File: config.mk
export PLATFORM = ihp-sg13g2
export DESIGN_NAME = clk_en_controller
export DESIGN_NICKNAME = d
export VERILOG_FILES = /design/src/rtl/clk_ctrl_pkg.sv /design/src/rtl/clk_en_counter.sv /design/src/rtl/clk_en_controller.sv
export SDC_FILE = /design/constraint.sdc
export NUM_CORES = 1
export LEC_CHECK = 0
export BUFFER_PORTS_ARGS = -buffer_cell sg13g2_buf_2
export CORE_MARGIN = 17
export CORE_UTILIZATION = 63
export CTS_BUF_LIST = sg13g2_buf_4 sg13g2_buf_8
export CTS_CLUSTER_DIAMETER = 40
export CTS_CLUSTER_SIZE = 7
export DETAILED_ROUTE_END_ITERATION = 8
export PLACE_DENSITY = 0.95
export SLEW_MARGIN = 20
export SYNTH_ARGS = -nofsm -noshare
export SYNTH_HDL_FRONTEND = slang
export SYNTH_SLANG_ARGS = --single-unit
File: constraint.sdc
create_clock -name clk_in -period 1.93 [get_ports clk_in]
set_clock_uncertainty 0.1 [all_clocks]
set_input_delay 0 -clock clk_in [delete_from_list [all_inputs] [get_ports clk_in]]
set_output_delay 0 -clock clk_in [all_outputs]
set_load 0.05 [all_outputs]
File: src/rtl/clk_ctrl_pkg.sv
// Shared types and default widths for the clock-enable sequencer.
package clk_ctrl_pkg;

  typedef enum logic [1:0] {
    HALT = 2'd0,
    RUN  = 2'd1,
    STEP = 2'd2
  } clk_mode_e;

  localparam int unsigned DEF_CNT_W  = 16;
  localparam int unsigned DEF_TICK_W = 16;

endpackage : clk_ctrl_pkg

File: src/rtl/clk_en_counter.sv
// Terminal-count counter: counts up while enabled, returns to 0 at limit.
module clk_en_counter #(
  parameter int unsigned CNT_W = 16
) (
  input  logic             clk_in,
  input  logic             rst,
  input  logic             clear,
  input  logic             enable,
  input  logic [CNT_W-1:0] limit,
  output logic             tc
);

  logic [CNT_W-1:0] count_q;
  logic [CNT_W-1:0] count_d;

  assign tc = (count_q == limit);

  always_comb begin
    count_d = count_q;
    if (clear) begin
      count_d = '0;
    end else if (enable) begin
      count_d = tc ? '0 : count_q + CNT_W'(1);
    end
  end

  always_ff @(posedge clk_in or posedge rst) begin
    if (rst) begin
      count_q <= '0;
    end else begin
      count_q <= count_d;
    end
  end

endmodule : clk_en_counter

File: src/rtl/clk_en_controller.sv
// Run/halt/single-step sequencer producing a programmable clock-enable strobe.
module clk_en_controller
  import clk_ctrl_pkg::*;
#(
  parameter int unsigned CNT_W       = DEF_CNT_W,
  parameter int unsigned DEFAULT_DIV = 1,
  parameter int unsigned TICK_W      = DEF_TICK_W
) (
  input  logic              clk_in,
  input  logic              rst,
  input  logic              run,
  input  logic              halt,
  input  logic              step,
  input  logic              cfg_valid,
  input  logic [CNT_W-1:0]  cfg_div,
  output logic              cfg_ready,
  output logic              clk_en,
  output logic [1:0]        mode,
  output logic [TICK_W-1:0] tick_count
);

  clk_mode_e         state_q, state_d;
  logic [CNT_W-1:0]  div_q, div_d;
  logic [TICK_W-1:0] tick_q, tick_d;
  logic              tc;
  logic              cnt_clear;
  logic              cnt_enable;

  // Clearing on the next state keeps the counter at 0 throughout HALT and
  // on every exit into HALT, so a divisor load never sees a stale count.
  assign cnt_clear  = (state_d == HALT);
  assign cnt_enable = (state_q != HALT);

  clk_en_counter #(
    .CNT_W (CNT_W)
  ) u_counter (
    .clk_in (clk_in),
    .rst    (rst),
    .clear  (cnt_clear),
    .enable (cnt_enable),
    .limit  (div_q),
    .tc     (tc)
  );

  assign clk_en     = (state_q != HALT) && tc;
  assign cfg_ready  = (state_q == HALT);
  assign mode       = state_q;
  assign tick_count = tick_q;

  always_comb begin
    state_d = state_q;
    div_d   = div_q;
    tick_d  = clk_en ? tick_q + TICK_W'(1) : tick_q;

    unique case (state_q)
      HALT: begin
        if (cfg_valid) begin
          div_d = cfg_div;
        end
        if (halt) begin
          state_d = HALT;
        end else if (run) begin
          state_d = RUN;
        end else if (step) begin
          state_d = STEP;
        end
      end
      RUN: begin
        if (halt) begin
          state_d = HALT;
        end
      end
      STEP: begin
        if (halt || tc) begin
          state_d = HALT;
        end
      end
      default: begin
        state_d = HALT;
      end
    endcase
  end

  always_ff @(posedge clk_in or posedge rst) begin
    if (rst) begin
      state_q <= HALT;
      div_q   <= CNT_W'(DEFAULT_DIV);
      tick_q  <= '0;
    end else begin
      state_q <= state_d;
      div_q   <= div_d;
      tick_q  <= tick_d;
    end
  end

endmodule : clk_en_controller

Word-level counts from Yosys, hierarchy flattened --
Index checks and enable logic that the tools add are counted.
Cells by class: muxes and demuxes 9, reduce and logical (&&, ||, !) cells 7, add/subtract/negate cells 2, eq/ne operators 3
Operators by type and width (number):
- $mux W16 | 3
- $add A16 B1 Y16 const B | 2
- $eq A16 B16 Y1 | 1
- $mux W2 | 5
- $pmux W2 S3 | 1
- $logic_not A2 Y1 | 2
- $reduce_bool A2 Y1 | 2
- $eq A2 B1 Y1 const B | 1
- $eq A2 B2 Y1 const B | 1
- $reduce_and A2 Y1 | 1
- $logic_and A1 B1 Y1 | 1
- $logic_or A1 B1 Y1 | 1
Word-level totals: output and inout port bits 20, word-level logic and storage cells 25, bits of input ports 22, bits in registers 50

Logic depth before layout (Yosys ltp) --
Gate-level depths: netlist of the first run.
depth in word-level cells 6, gate-level depth with buffers 8, gate-level depth less buffers 5

Cells and area by module --
Synthesis of the first run repeated with hierarchy kept, for this count alone.
Second synthesis, totals: cells, all modules 236, area, all modules 4445.2 µm²
By module, submodules not included:
- clk_en_controller | seq. area each 1665.6 µm², area each 2547.4 µm², cells each 108, instances 1
- clk_en_counter | seq. area each 783.8 µm², area each 1897.9 µm², cells each 128, instances 1

Least setup slack after synthesis of the first run --
No wires, ideal clock.
path kind reg-to-reg, start point register state_q[1] (netlist: mode[1]), end point register tick_q[0] (netlist: tick_count[0]), buffers on the path 1, data arrival time 1372 ps, slack 313 ps, library setup time 145 ps, cell stages (with the launch flop) 5, clock period less this slack 1617 ps, data required time 1685 ps, cell sequence dfrbpq_1 buf_2 nor2_1 nor2_1 xor2_1
Between the ends: longest elaborated chain between the ends 2
Ends and longest elaborated chain:
- start: declaration | line clk_en_controller.sv:22 | clk_mode_e state_q, state_d;
- start signal: assignment | line clk_en_controller.sv:90 | state_q <= state_d;
- $reduce_bool A2 Y1 | line clk_en_controller.sv:45 | assign clk_en = (state_q != HALT) && tc;
- $logic_and A1 B1 Y1 | line clk_en_controller.sv:45
- net clk_en | line clk_en_controller.sv:17 | output logic clk_en,
- end signal: assignment | line clk_en_controller.sv:92 | tick_q <= tick_d;
- end: declaration | line clk_en_controller.sv:24 | logic [TICK_W-1:0] tick_q, tick_d;
The timed path passes the listed nets, and every way through them passes these cells. A chain may end at the register's enable or synchronous reset.

Worst setup path in the final report of the first run --
start point register u_counter.count_q[3], end point register state_q[1] (netlist: mode[1])
Between the ends: longest elaborated chain between the ends 4
Ends and longest elaborated chain:
- start: declaration | line clk_en_counter.sv:13 | logic [CNT_W-1:0] count_q;
- start signal: assignment | line clk_en_counter.sv:31 | count_q <= count_d;
- $eq A16 B16 Y1 | line clk_en_counter.sv:16 | assign tc = (count_q == limit);
- $logic_or A1 B1 Y1 | line clk_en_controller.sv:74 | if (halt || tc) begin
- $mux W2 | line clk_en_controller.sv:74
- $pmux W2 S3 | line clk_en_controller.sv:55 | unique case (state_q)
- net state_d[1] | line clk_en_controller.sv:22
The timed path passes the listed nets, and every way through them passes these cells.

==> out/results.txt, run 1 <==
Outcome = finished, final reports clean
Reg clk slew, reported paths = 0.05 ns
Share of cells above drive strength 1 = 20.2%
Post-synthesis compound-gate area fraction = 2.63%
Fin area = 5840 um2
CP peak stage delay = 0.39 ns
Fin nets = 379
DP Area = 5290 um2
Clk Tree Root Cell = buf_4
Critical Path Stages = 8
Iteration-0 DRC count of the detailed router = 250
WHS Path Cells = 3
Yosys top cell area share = 50.1%
LEAKAGE = 137 nW
Critical Path AT = 1.79 ns
Avg Cell Area, Syn = 17.9 um2
Core box area = 7260 um2
DRC viols = 0
TNS Setup = 0 ns
Worst Setup Start Kind = register
GP Congestion = 0.452
Max-cap violations = 0
WP buf/inv = 3
Post-synthesis mux area share = 5.57%
Syn Inst Count = 273
Non-Filler Instances = 361
Synth cell types = 28
Drt total wl = 9.89 mm
Input/output buffers = 41
Row count = 22
Slew headroom = 84.3%
Tap Count = 0
Main combinational cell family by area after synthesis = simple AND/OR/NAND/NOR gates
Max-fanout violation count = 0
Drt wl/cell = 27.4 um
PwrDens = 366 nW/um2
XOR/XNOR Fraction of Synth Area = 10.1%
Area Growth Syn to Fin = 19.5%
CTS tree = done
Placed Instances = 324
RSZ-0062 raised after global routing = false
Flop and latch count out of synthesis = 50
Hold crit path type = input pin to register
Initial Utilization = 67.3%
DP Wirelength = 6.98 mm
CP Class = register to register
Slowest-stage cell, CP = dlygate4sd3_1
Tcrit/Tclk final = 92.0%
H-tree depth reported by CTS = 3
Post-CTS setup buffer count = 0
GR Overflow Total = 0
Post-synth top cells = dfrbpq_1 (50), nand2_1 (31), nand3_1 (25), xor2_1 (25), nor2_1 (23)
Crit-path cells = xor2_1 -> nor4_1 -> nand4_1 -> buf_2 -> buf_1 -> a22oi_1 -> dlygate4sd3_1 -> nor3_1
Number of global-route vias before repair = 2373
Post-synthesis sequential area ratio = 50.1%
First-pass GRT wire length = 15.5 mm
Synth warnings = 1
Final Hold Fails = 0
Worst-Margin Slew = 0.393 ns
Final setup viols = 0
Synthesized Nets = 295
Cell Area, Synth = 4890 um2
Top-count cell post-synth = dfrbpq_1
Total track usage = 9.48%
Sink Count = 50
Synth top area cells = dfrbpq_1 (50%), xor2_1 (7.4%), mux2_1 (5.6%)
Peak supply drop = 3.26 mV
Largest delay share family, worst path = buffers and inverters
Crit. End Element = register
CTS Buf Count = 9
Synth area leader = dfrbpq_1
Die footprint = 14900 um2
Primary FF master, synth = dfrbpq_1
DRT antenna net count = 0
Achievable Freq = 0.563 GHz
Top Ports = 42
Final max-slew violation count = 0
Vias = 2374
Drt via density = 6.58
Path depth of the worst reg2reg path = 8
Die W = 122 um
Antenna Cells = 0
Post-route minimum period = 1.78 ns
Hold WS = 0.0921 ns
Pin count of the biggest net entering global routing = 9
CTS max path bufs = 2
Clock Latency Late Sink = 0.23 ns
Critical path fanouts, max = 8
CP required = 1.94 ns
Die Ht = 122 um
DRT Pass-1 Iters = 4
Simple-gate share of the synthesized area = 27.0%
Initial antenna violation count = 0
-- metrics by stage --
stage	total power, W	setup WS, ns	util, %
after CTS	0.00212	0.100	79.7
after floorplan	0.00165	0.313	-
after global routing	0.00221	0.00593	80.4
after detailed placement	0.00170	0.288	72.8
after global placement	0.00169	0.357	72.8
final	0.00214	0.154	80.4
-- where the power goes --
group | total (W) | internal [W] | switching (W)
clock | 0.000416 | 0.000181 | 0.000234
combinational | 0.000211 | 0.000113 | 0.0000980
sequential | 0.00151 | 0.00147 | 0.0000378
-- final cells by class --
type | instances | area [um2]
Clock inverter | 6 | 32.7
Inverter | 13 | 70.8
Fill cell | 244 | 1430
Timing Repair Buffer | 86 | 911
Multi-Input combinational cell | 197 | 2240
Sequential cell | 50 | 2460
Clock buffer | 9 | 131
-- flip-flops by register name (all words and copies together) (netlist names) --
signal             count
u_counter.count_q     16
mode                   2
tick_count            16
div_q                 16
-- worst min-delay path, cell delays in order --
cell,delay (ns)
buf_2,0.06
nand2_1,0.16
mux2_1,0.17
-- placed cells by master (no fill, tap or decap), drive strengths merged, types with 3 or more instances in the layout --
cell type / count
dlygate4sd3: 22
o21ai: 7
nor2: 23
nand3: 25
mux2: 15
inv: 19
nand2: 32
xnor2: 9
dfrbpq: 50
and4: 4
a22oi: 3
nand4: 20
nor3: 11
xor2: 25
buf: 73
nor4: 12
-- metal layers --
metal	routed length, um	global-route usage (%)	vias up
Metal4	1010	1.82	2
Metal5	21	0	-
Metal3	3740	12.4	147
Metal1	-	-	1167
Metal2	5120	25.4	1058
-- path summary, 6_finish.rpt --
path,from,end,slack [ns]
min reg2reg,tick_count[15],tick_count[15],0.18
max in group asynchronous,rst,u_counter.count_q[8],0.76
min in group asynchronous,rst,tick_count[10],0.40
max,u_counter.count_q[3],mode[1],0.15
min,cfg_valid,div_q[3],0.09
max reg2reg,u_counter.count_q[3],mode[1],0.15
-- timing repair --
action | CTS | global route
resized for setup | 0 | 7
setup endpoints to repair | 0 | 2
hold buffers | 21 | 1
hold endpoints to repair | 22 | 1
-- kinds of logic after synthesis --
group,after synthesis
xor gates and xnor gates,34
muxes,15
and+or+nand+nor,135
buffers and inverters,26
AOI/OAI and AO/OA,13
DFF,50
Power figures use the tool's default switching activity.
==> run 2: changes to the inputs <==
--- a/config.mk
+++ b/config.mk
@@ -7,7 +7,7 @@
 export LEC_CHECK = 0
 export BUFFER_PORTS_ARGS = -buffer_cell sg13g2_buf_2
 export CORE_MARGIN = 17
-export CORE_UTILIZATION = 63
+export CORE_UTILIZATION = 62
 export CTS_BUF_LIST = sg13g2_buf_4 sg13g2_buf_8
 export CTS_CLUSTER_DIAMETER = 40
 export CTS_CLUSTER_SIZE = 7
@@ -16,4 +16,5 @@
 export SLEW_MARGIN = 20
 export SYNTH_ARGS = -nofsm -noshare
 export SYNTH_HDL_FRONTEND = slang
+export SYNTH_HIERARCHICAL = 1
 export SYNTH_SLANG_ARGS = --single-unit
==> run 2 against run 1 <==
Net effect:
- global-route usage shrank 1.1 points
- non-clock buffer count grew 1
- setup slack got worse by 0.13 ns
- routed wire length fell by 11%
- clock power down 2%
- cell area fell by 5.4%
- clock-buffer cell count unchanged
==> out/results.txt, run 2 <==
Syn Inst Count = 236 (was 273)
Slowest-stage cell, CP = dfrbpq_1 (was dlygate4sd3_1)
Commonest non-fill, non-tap cells in the layout = dfrbpq_1 (42), buf_2 (42), buf_1 (25) (was dfrbpq_1 (46), buf_2 (44), nand2_1 (31))
Achievable Freq = 0.524 GHz (was 0.563 GHz)
Antenna Cells = 0 (unchanged)
Drt wl/cell = 26.3 um (was 27.4 um)
Worst Setup Start Kind = register (unchanged)
Top Ports = 42 (unchanged)
Slew headroom = 85.0% (was 84.3%)
DRT Pass-1 Iters = 4 (unchanged)
CTS Buf Count = 9 (unchanged)
Die footprint = 14100 um2 (was 14900 um2)
Top-count cell post-synth = dfrbpq_1 (unchanged)
Total track usage = 8.41% (was 9.48%)
Pint = 0.00176 W (was 0.00177 W)
Crit-path cells = xor2_1 -> nor4_2 -> nand4_1 -> inv_1 -> inv_1 -> nand2_1 -> o21ai_1 -> nand2b_1 -> nor2_2 -> nor3_2 -> nand3_1 -> xor2_1 -> nor2_1 (was xor2_1 -> nor4_1 -> nand4_1 -> buf_2 -> buf_1 -> a22oi_1 -> dlygate4sd3_1 -> nor3_1)
CTS max path bufs = 2 (unchanged)
Hold crit path type = input pin to register (unchanged)
Synth top area cells = dfrbpq_1 (55%), xor2_1 (7.5%), mux2_1 (6.1%) (was dfrbpq_1 (50%), xor2_1 (7.4%), mux2_1 (5.6%))
Iteration-0 DRC count of the detailed router = 138 (was 250)
DP Area = 4930 um2 (was 5290 um2)
CP required = 1.94 ns (about the same)
Clk network pwr share = 19.2% (was 19.4%)
CP peak stage delay = 0.23 ns (was 0.39 ns)
Critical Path AT = 1.91 ns (was 1.79 ns)
First-pass GRT wire length = 13.2 mm (was 15.5 mm)
DP Wirelength = 6.02 mm (was 6.98 mm)
Switching Fraction = 16.9% (was 17.3%)
Initial Utilization = 66.7% (was 67.3%)
H-tree depth reported by CTS = 3 (unchanged)
Post-synth top cells = dfrbpq_1 (50), nand2_1 (23), xor2_1 (23), nand3_1 (17), nor2_1 (17) (was dfrbpq_1 (50), nand2_1 (31), nand3_1 (25), xor2_1 (25), nor2_1 (23))
Die Ht = 119 um (was 122 um)
Vias = 2051 (was 2374)
Final Hold Fails = 0 (unchanged)
Reg clk slew, reported paths = 0.05 ns (about the same)
Largest delay share family, worst path = simple AND/OR/NAND/NOR gates (was buffers and inverters)
Cell Area, Synth = 4450 um2 (was 4890 um2)
DRT antenna net count = 0 (unchanged)
Fin area = 5520 um2 (was 5840 um2)
Primary FF master, synth = dfrbpq_1 (unchanged)
Synthesized Nets = 258 (was 295)
Synth warnings = 4 (was 1)
Area Growth Syn to Fin = 24.2% (was 19.5%)
GP Congestion = 0.531 (was 0.452)
Synth cell types = 26 (was 28)
WHS Path Cells = 3 (unchanged)
Comb pwr share = 9.6% (was 9.9%)
Drt total wl = 8.77 mm (was 9.89 mm)
DRC viols = 0 (unchanged)
Seq pwr share = 71.2% (was 70.7%)
Max-fanout violation count = 0 (unchanged)
Post-route minimum period = 1.91 ns (was 1.78 ns)
Critical Path Stages = 13 (was 8)
GR Overflow Total = 0 (unchanged)
CTS tree = done (unchanged)
Input/output buffers = 41 (unchanged)
Clock Latency Late Sink = 0.23 ns (about the same)
TNS Setup = 0 ns (unchanged)
Critical path fanouts, max = 5 (was 8)
Path depth of the worst reg2reg path = 13 (was 8)
Worst-Margin Slew = 0.376 ns (was 0.393 ns)
Number of global-route vias before repair = 2027 (was 2373)
Avg Cell Area, Syn = 18.8 um2 (was 17.9 um2)
Clk Tree Root Cell = buf_4 (unchanged)
Drt via density = 6.16 (was 6.58)
Die W = 119 um (was 122 um)
Outcome = finished, final reports clean (unchanged)
Synth area leader = dfrbpq_1 (unchanged)
Final setup viols = 0 (unchanged)
Core box area = 6670 um2 (was 7260 um2)
Max-cap violations = 0 (unchanged)
Fin nets = 351 (was 379)
Crit. End Element = register (unchanged)
Peak supply drop = 5.18 mV (was 3.26 mV)
LEAKAGE = 118 nW (was 137 nW)
PwrDens = 384 nW/um2 (was 366 nW/um2)
Final max-slew violation count = 0 (unchanged)
CP Class = register to register (unchanged)
Pin count of the biggest net entering global routing = 9 (unchanged)
Sink Count = 50 (unchanged)
Post-synthesis sequential area ratio = 55.1% (was 50.1%)
Tap Count = 0 (unchanged)
Row count = 21 (was 22)
Initial antenna violation count = 0 (unchanged)
Share of cells above drive strength 1 = 20.4% (was 20.2%)
WP buf/inv = 2 (was 3)
Flop and latch count out of synthesis = 50 (unchanged)
Net Sw Power = 0.000359 W (was 0.000370 W)
Yosys top cell area share = 55.1% (was 50.1%)
Tcrit/Tclk final = 98.8% (was 92.0%)
## run 2: cell count changes after synthesis, sizes merged, moves of 2 or more
| cell | before | now |
|---|---|---|
| nand4 | 20 | 12 |
| a21oi | 2 | 6 |
| buf | 13 | 5 |
| nor4 | 12 | 6 |
| nand3 | 25 | 17 |
| inv | 13 | 15 |
| nand2 | 32 | 23 |
| xnor2 | 9 | 16 |
| and2 | 0 | 4 |
| a22oi | 3 | 1 |
| xor2 | 25 | 23 |
| and4 | 4 | 2 |
| nor2 | 23 | 17 |
## run 2: final timing paths
kind	startpoint	slack, ns	endpoint
setup / recovery	u_counter/count_q[2]	0.02	u_counter/count_q[15]
hold / removal	cfg_valid	0.09	div_q[14]
setup reg to reg	u_counter/count_q[2]	0.02	u_counter/count_q[15]
hold reg to reg	tick_count[15]	0.19	tick_count[15]
max in group asynchronous	rst	0.79	div_q[5]
min in group asynchronous	rst	0.30	u_counter/count_q[0]
## run 2: worst reg2reg max path, stage by stage, from the launching register on
cell      delay (ns)
dfrbpq_1        0.23
xor2_1          0.13
nor4_2          0.17
nand4_1         0.21
inv_1           0.10
inv_1           0.06
nand2_1         0.05
o21ai_1         0.07
nand2b_1        0.07
nor2_2          0.07
nor3_2          0.16
nand3_1         0.14
xor2_1          0.14
nor2_1          0.08
## run 2: timing repair
| item | in CTS | in global routing |
|---|---|---|
| setup buffers | 0 | 5 |
| hold endpoints to repair | 19 | 0 |
| endpoints found under the setup margin | 0 | 19 |
| hold buffers | 20 | 0 |
| resized for setup | 0 | 14 |
## run 2: final cells by class
cell class	count	area [um2]
Clock buffer	9	131
Fill cell	219	1150
Sequential cell	50	2460
Clock inverter	6	32.7
Inverter	15	81.6
Multi-Input combinational cell	166	1920
Timing Repair Buffer	87	889
## run 2: per-layer routing
layer / GRT usage (%) / wire length (um) / share of wire [%]
Metal2: 23.0 / 4810 / 55
Metal4: 0 / 615 / 7.0
Metal5: 0 / 0 / 0
Metal3: 12.0 / 3350 / 38
## run 2: cells by family after synthesis
| logic type | Yosys count | synth area share [%] |
|---|---|---|
| buffers and inverters | 20 | 2.86 |
| XOR/XNOR | 39 | 12.7 |
| AND/OR/NAND/NOR | 97 | 20.1 |
| flip-flops | 50 | 55.1 |
| multiplexers | 15 | 6.12 |
| AO/OA/AOI/OAI | 15 | 3.10 |
## run 2: stage by stage
step | std cells | hold WS (ns) | util, % | setup WS, ns | power, W
2_1_floorplan | 236 | -0.0419 | - | 0.0115 | 0.00163
3_3_place_gp | 293 | 0.0415 | 73.9 | 0.119 | 0.00168
3_5_place_dp | 293 | 0.0463 | 73.9 | 0.0374 | 0.00169
4_1_cts | 328 | 0.0591 | 81.2 | 0.0257 | 0.00210
5_1_grt | 333 | 0.0816 | 82.8 | -0.122 | 0.00219
6_report | 333 | 0.0896 | 82.8 | 0.0232 | 0.00212
## run 2: power by group through the flow
stage               Clock, W  Sequential, W  Combinational [W]
detailed placement         0        0.00153           0.000163
finish              0.000406        0.00151           0.000204
global placement           0        0.00152           0.000156
floorplan                  0        0.00152           0.000110
CTS                 0.000406        0.00151           0.000189
global route        0.000453        0.00152           0.000222
==> run 3: changes to the inputs <==
--- a/config.mk
+++ b/config.mk
@@ -12,7 +12,7 @@
 export CTS_CLUSTER_DIAMETER = 40
 export CTS_CLUSTER_SIZE = 7
 export DETAILED_ROUTE_END_ITERATION = 8
-export PLACE_DENSITY = 0.95
+export PLACE_DENSITY = 0.89
 export SLEW_MARGIN = 20
 export SYNTH_ARGS = -nofsm -noshare
 export SYNTH_HDL_FRONTEND = slang
==> run 3 against run 2 <==
Net effect:
- sequential power is essentially flat
- first-iteration DRC count grew 14%
- worst hold slack lost 0.078 ns
- clock power is essentially flat
- combinational power is essentially flat
- sequential cell count is the same
- critical endpoint unchanged
- register-to-register slack gained 0.12 ns
- die area is the same
- core utilization shrank 0.93 points
- via count shrank 0.29%
- routed wire length shrank 0.84%
==> out/results.txt, run 3 (synthesized netlist as in run 2, its figures left out) <==
DP Wirelength = 6.12 mm (was 6.02 mm)
Slew headroom = 85.8% (was 85.0%)
H-tree depth reported by CTS = 3 (unchanged)
Area Growth Syn to Fin = 22.8% (was 24.2%)
Crit-path cells = xor2_1 -> nor4_2 -> nand4_1 -> inv_1 -> inv_1 -> nand2_1 -> o21ai_1 -> nand2b_1 -> nor2_1 -> nor3_2 -> nand3_1 -> xor2_1 -> nor2_1 (was xor2_1 -> nor4_2 -> nand4_1 -> inv_1 -> inv_1 -> nand2_1 -> o21ai_1 -> nand2b_1 -> nor2_2 -> nor3_2 -> nand3_1 -> xor2_1 -> nor2_1)
DRT antenna net count = 0 (unchanged)
Critical Path AT = 1.80 ns (was 1.91 ns)
Fin nets = 346 (was 351)
Clock Latency Late Sink = 0.23 ns (about the same)
Drt wl/cell = 26.5 um (was 26.3 um)
Final setup viols = 0 (unchanged)
Top Ports = 42 (unchanged)
Commonest non-fill, non-tap cell in the layout = dfrbpq_1
Placed Instances = 292 (was 293)
Pin count of the biggest net entering global routing = 9 (unchanged)
Row count = 21 (unchanged)
Max-fanout violation count = 0 (unchanged)
Total track usage = 8.90% (was 8.41%)
First-pass GRT wire length = 13.8 mm (was 13.2 mm)
Drt via density = 6.23 (was 6.16)
Achievable Freq = 0.560 GHz (was 0.524 GHz)
Initial antenna violation count = 0 (unchanged)
Slowest-stage cell, CP = dfrbpq_1 (unchanged)
CP peak stage delay = 0.23 ns (about the same)
DP Area = 4920 um2 (was 4930 um2)
CP startpoint = u_counter/count_q[2] (unchanged)
Peak supply drop = 3.14 mV (was 5.18 mV)
CP required = 1.94 ns (about the same)
Initial Utilization = 66.7% (unchanged)
R2r setup slk = 0.14 ns (was 0.02 ns)
Critical Path End = u_counter/count_q[15] (unchanged)
Die footprint = 14100 um2 (unchanged)
Max-cap violations = 0 (unchanged)
FF-to-FF Start = u_counter/count_q[2] (unchanged)
GP Congestion = 0.508 (was 0.531)
CP Class = register to register (unchanged)
TNS Setup = 0 ns (unchanged)
Clk Tree Root Cell = buf_4 (unchanged)
CTS tree = done (unchanged)
Final max-slew violation count = 0 (unchanged)
Final core occ = 81.9% (was 82.8%)
Worst Setup Start Kind = register (unchanged)
Reg clk slew, reported paths = 0.05 ns (about the same)
Final Hold Fails = 0 (unchanged)
Reg-to-reg endpoint = u_counter/count_q[15] (unchanged)
Core box area = 6670 um2 (unchanged)
Number of global-route vias before repair = 2070 (was 2027)
Sink Count = 50 (unchanged)
Tap Count = 0 (unchanged)
Commonest non-fill, non-tap cells in the layout = dfrbpq_1 (49), buf_2 (43), nand2_1 (23), xor2_1 (23), inv_1 (21) (was dfrbpq_1 (42), buf_2 (42), buf_1 (25))
Die Ht = 119 um (unchanged)
Antenna Cells = 0 (unchanged)
Critical path fanouts, max = 5 (unchanged)
Input/output buffers = 41 (unchanged)
Tcrit/Tclk final = 92.5% (was 98.8%)
RSZ-0062 raised after global routing = false
Post-route minimum period = 1.79 ns (was 1.91 ns)
Worst-Margin Slew = 0.356 ns (was 0.376 ns)
LEAKAGE = 117 nW (was 118 nW)
Fin area = 5460 um2 (was 5520 um2)
Share of cells above drive strength 1 = 18.3% (was 20.4%)
Die W = 119 um (unchanged)
Iteration-0 DRC count of the detailed router = 157 (was 138)
Outcome = finished, final reports clean (unchanged)
Hold crit path type = input pin to async pin (was input pin to register)
Vias = 2045 (was 2051)
DRC viols = 0 (unchanged)
PwrDens = 387 nW/um2 (was 384 nW/um2)
Drt total wl = 8.70 mm (was 8.77 mm)
Crit. End Element = register (unchanged)
DRT Pass-1 Iters = 4 (unchanged)
Path depth of the worst reg2reg path = 13 (unchanged)
Hold WS = 0.0119 ns (was 0.0896 ns)
Non-Filler Instances = 328 (was 333)
GR Overflow Total = 0 (unchanged)
CTS max path bufs = 2 (unchanged)
CTS Buf Count = 9 (unchanged)
run 3: changes by cell type in the layout (fill, tap and decap cells not counted), sizes merged:
cell,delta
buf,-5
run 3: area by class of cell:
type	count	area, um2
clock buffers	9	131
multi-input cells	166	1910
flip-flops and latches	50	2450
repair buffers	82	855
fillers	232	1210
inverters	15	81.6
clock inverters	6	32.7
run 3: power by group:
group / internal, W / switching [W] / total (W)
logic: 0.000107 / 0.0000937 / 0.000201
registers: 0.00147 / 0.0000367 / 0.00151
clock network: 0.000181 / 0.000222 / 0.000403
run 3: worst max-delay path: cells and delay by family (launching register included):
kind                      cells  cell delay, ns
AOI/OAI and AO/OA             1            0.06
xor gates and xnor gates      2            0.25
buffers and inverters         2            0.13
and+or+nand+nor               8            0.90
DFF                           1            0.23
run 3: how the worst min path moves through the flow:
stage / cells past startpoint / slack, ns / end / from
3_5_place_dp: 2 / 0.04 / mode[0] / halt
3_3_place_gp: 2 / 0.04 / mode[0] / halt
5_1_grt: 2 / 0.005 / u_counter/count_q[13] / rst
2_1_floorplan: 1 / -0.04 / mode[0] / halt
4_1_cts: 2 / 0.001 / u_counter/count_q[13] / rst
6_report: 2 / 0.01 / u_counter/count_q[13] / rst
run 3: metrics by stage:
step                setup slack (ns)  power [W]
floorplan                     0.0115    0.00163
global placement               0.120    0.00168
detailed placement            0.0297    0.00169
CTS                           0.0129    0.00211
global route                0.000981    0.00219
finish                         0.144    0.00211
run 3: timing repair:
action	in CTS	in global routing
setup buffers	0	1
endpoints found under the hold margin	18	0
endpoints found under the setup margin	0	14
gates resized for setup	0	7
hold buffers	20	0
run 3: routing by layer:
layer   part of all wire [%]  vias up  GRT usage [%]  wire [um]
Metal1                     -     1032              -          -
Metal2                    55      932           24.8       4790
Metal3                    39       81           12.2       3390
Metal4                   6.0        0          0.168        522
Metal5                     0        -              0          0
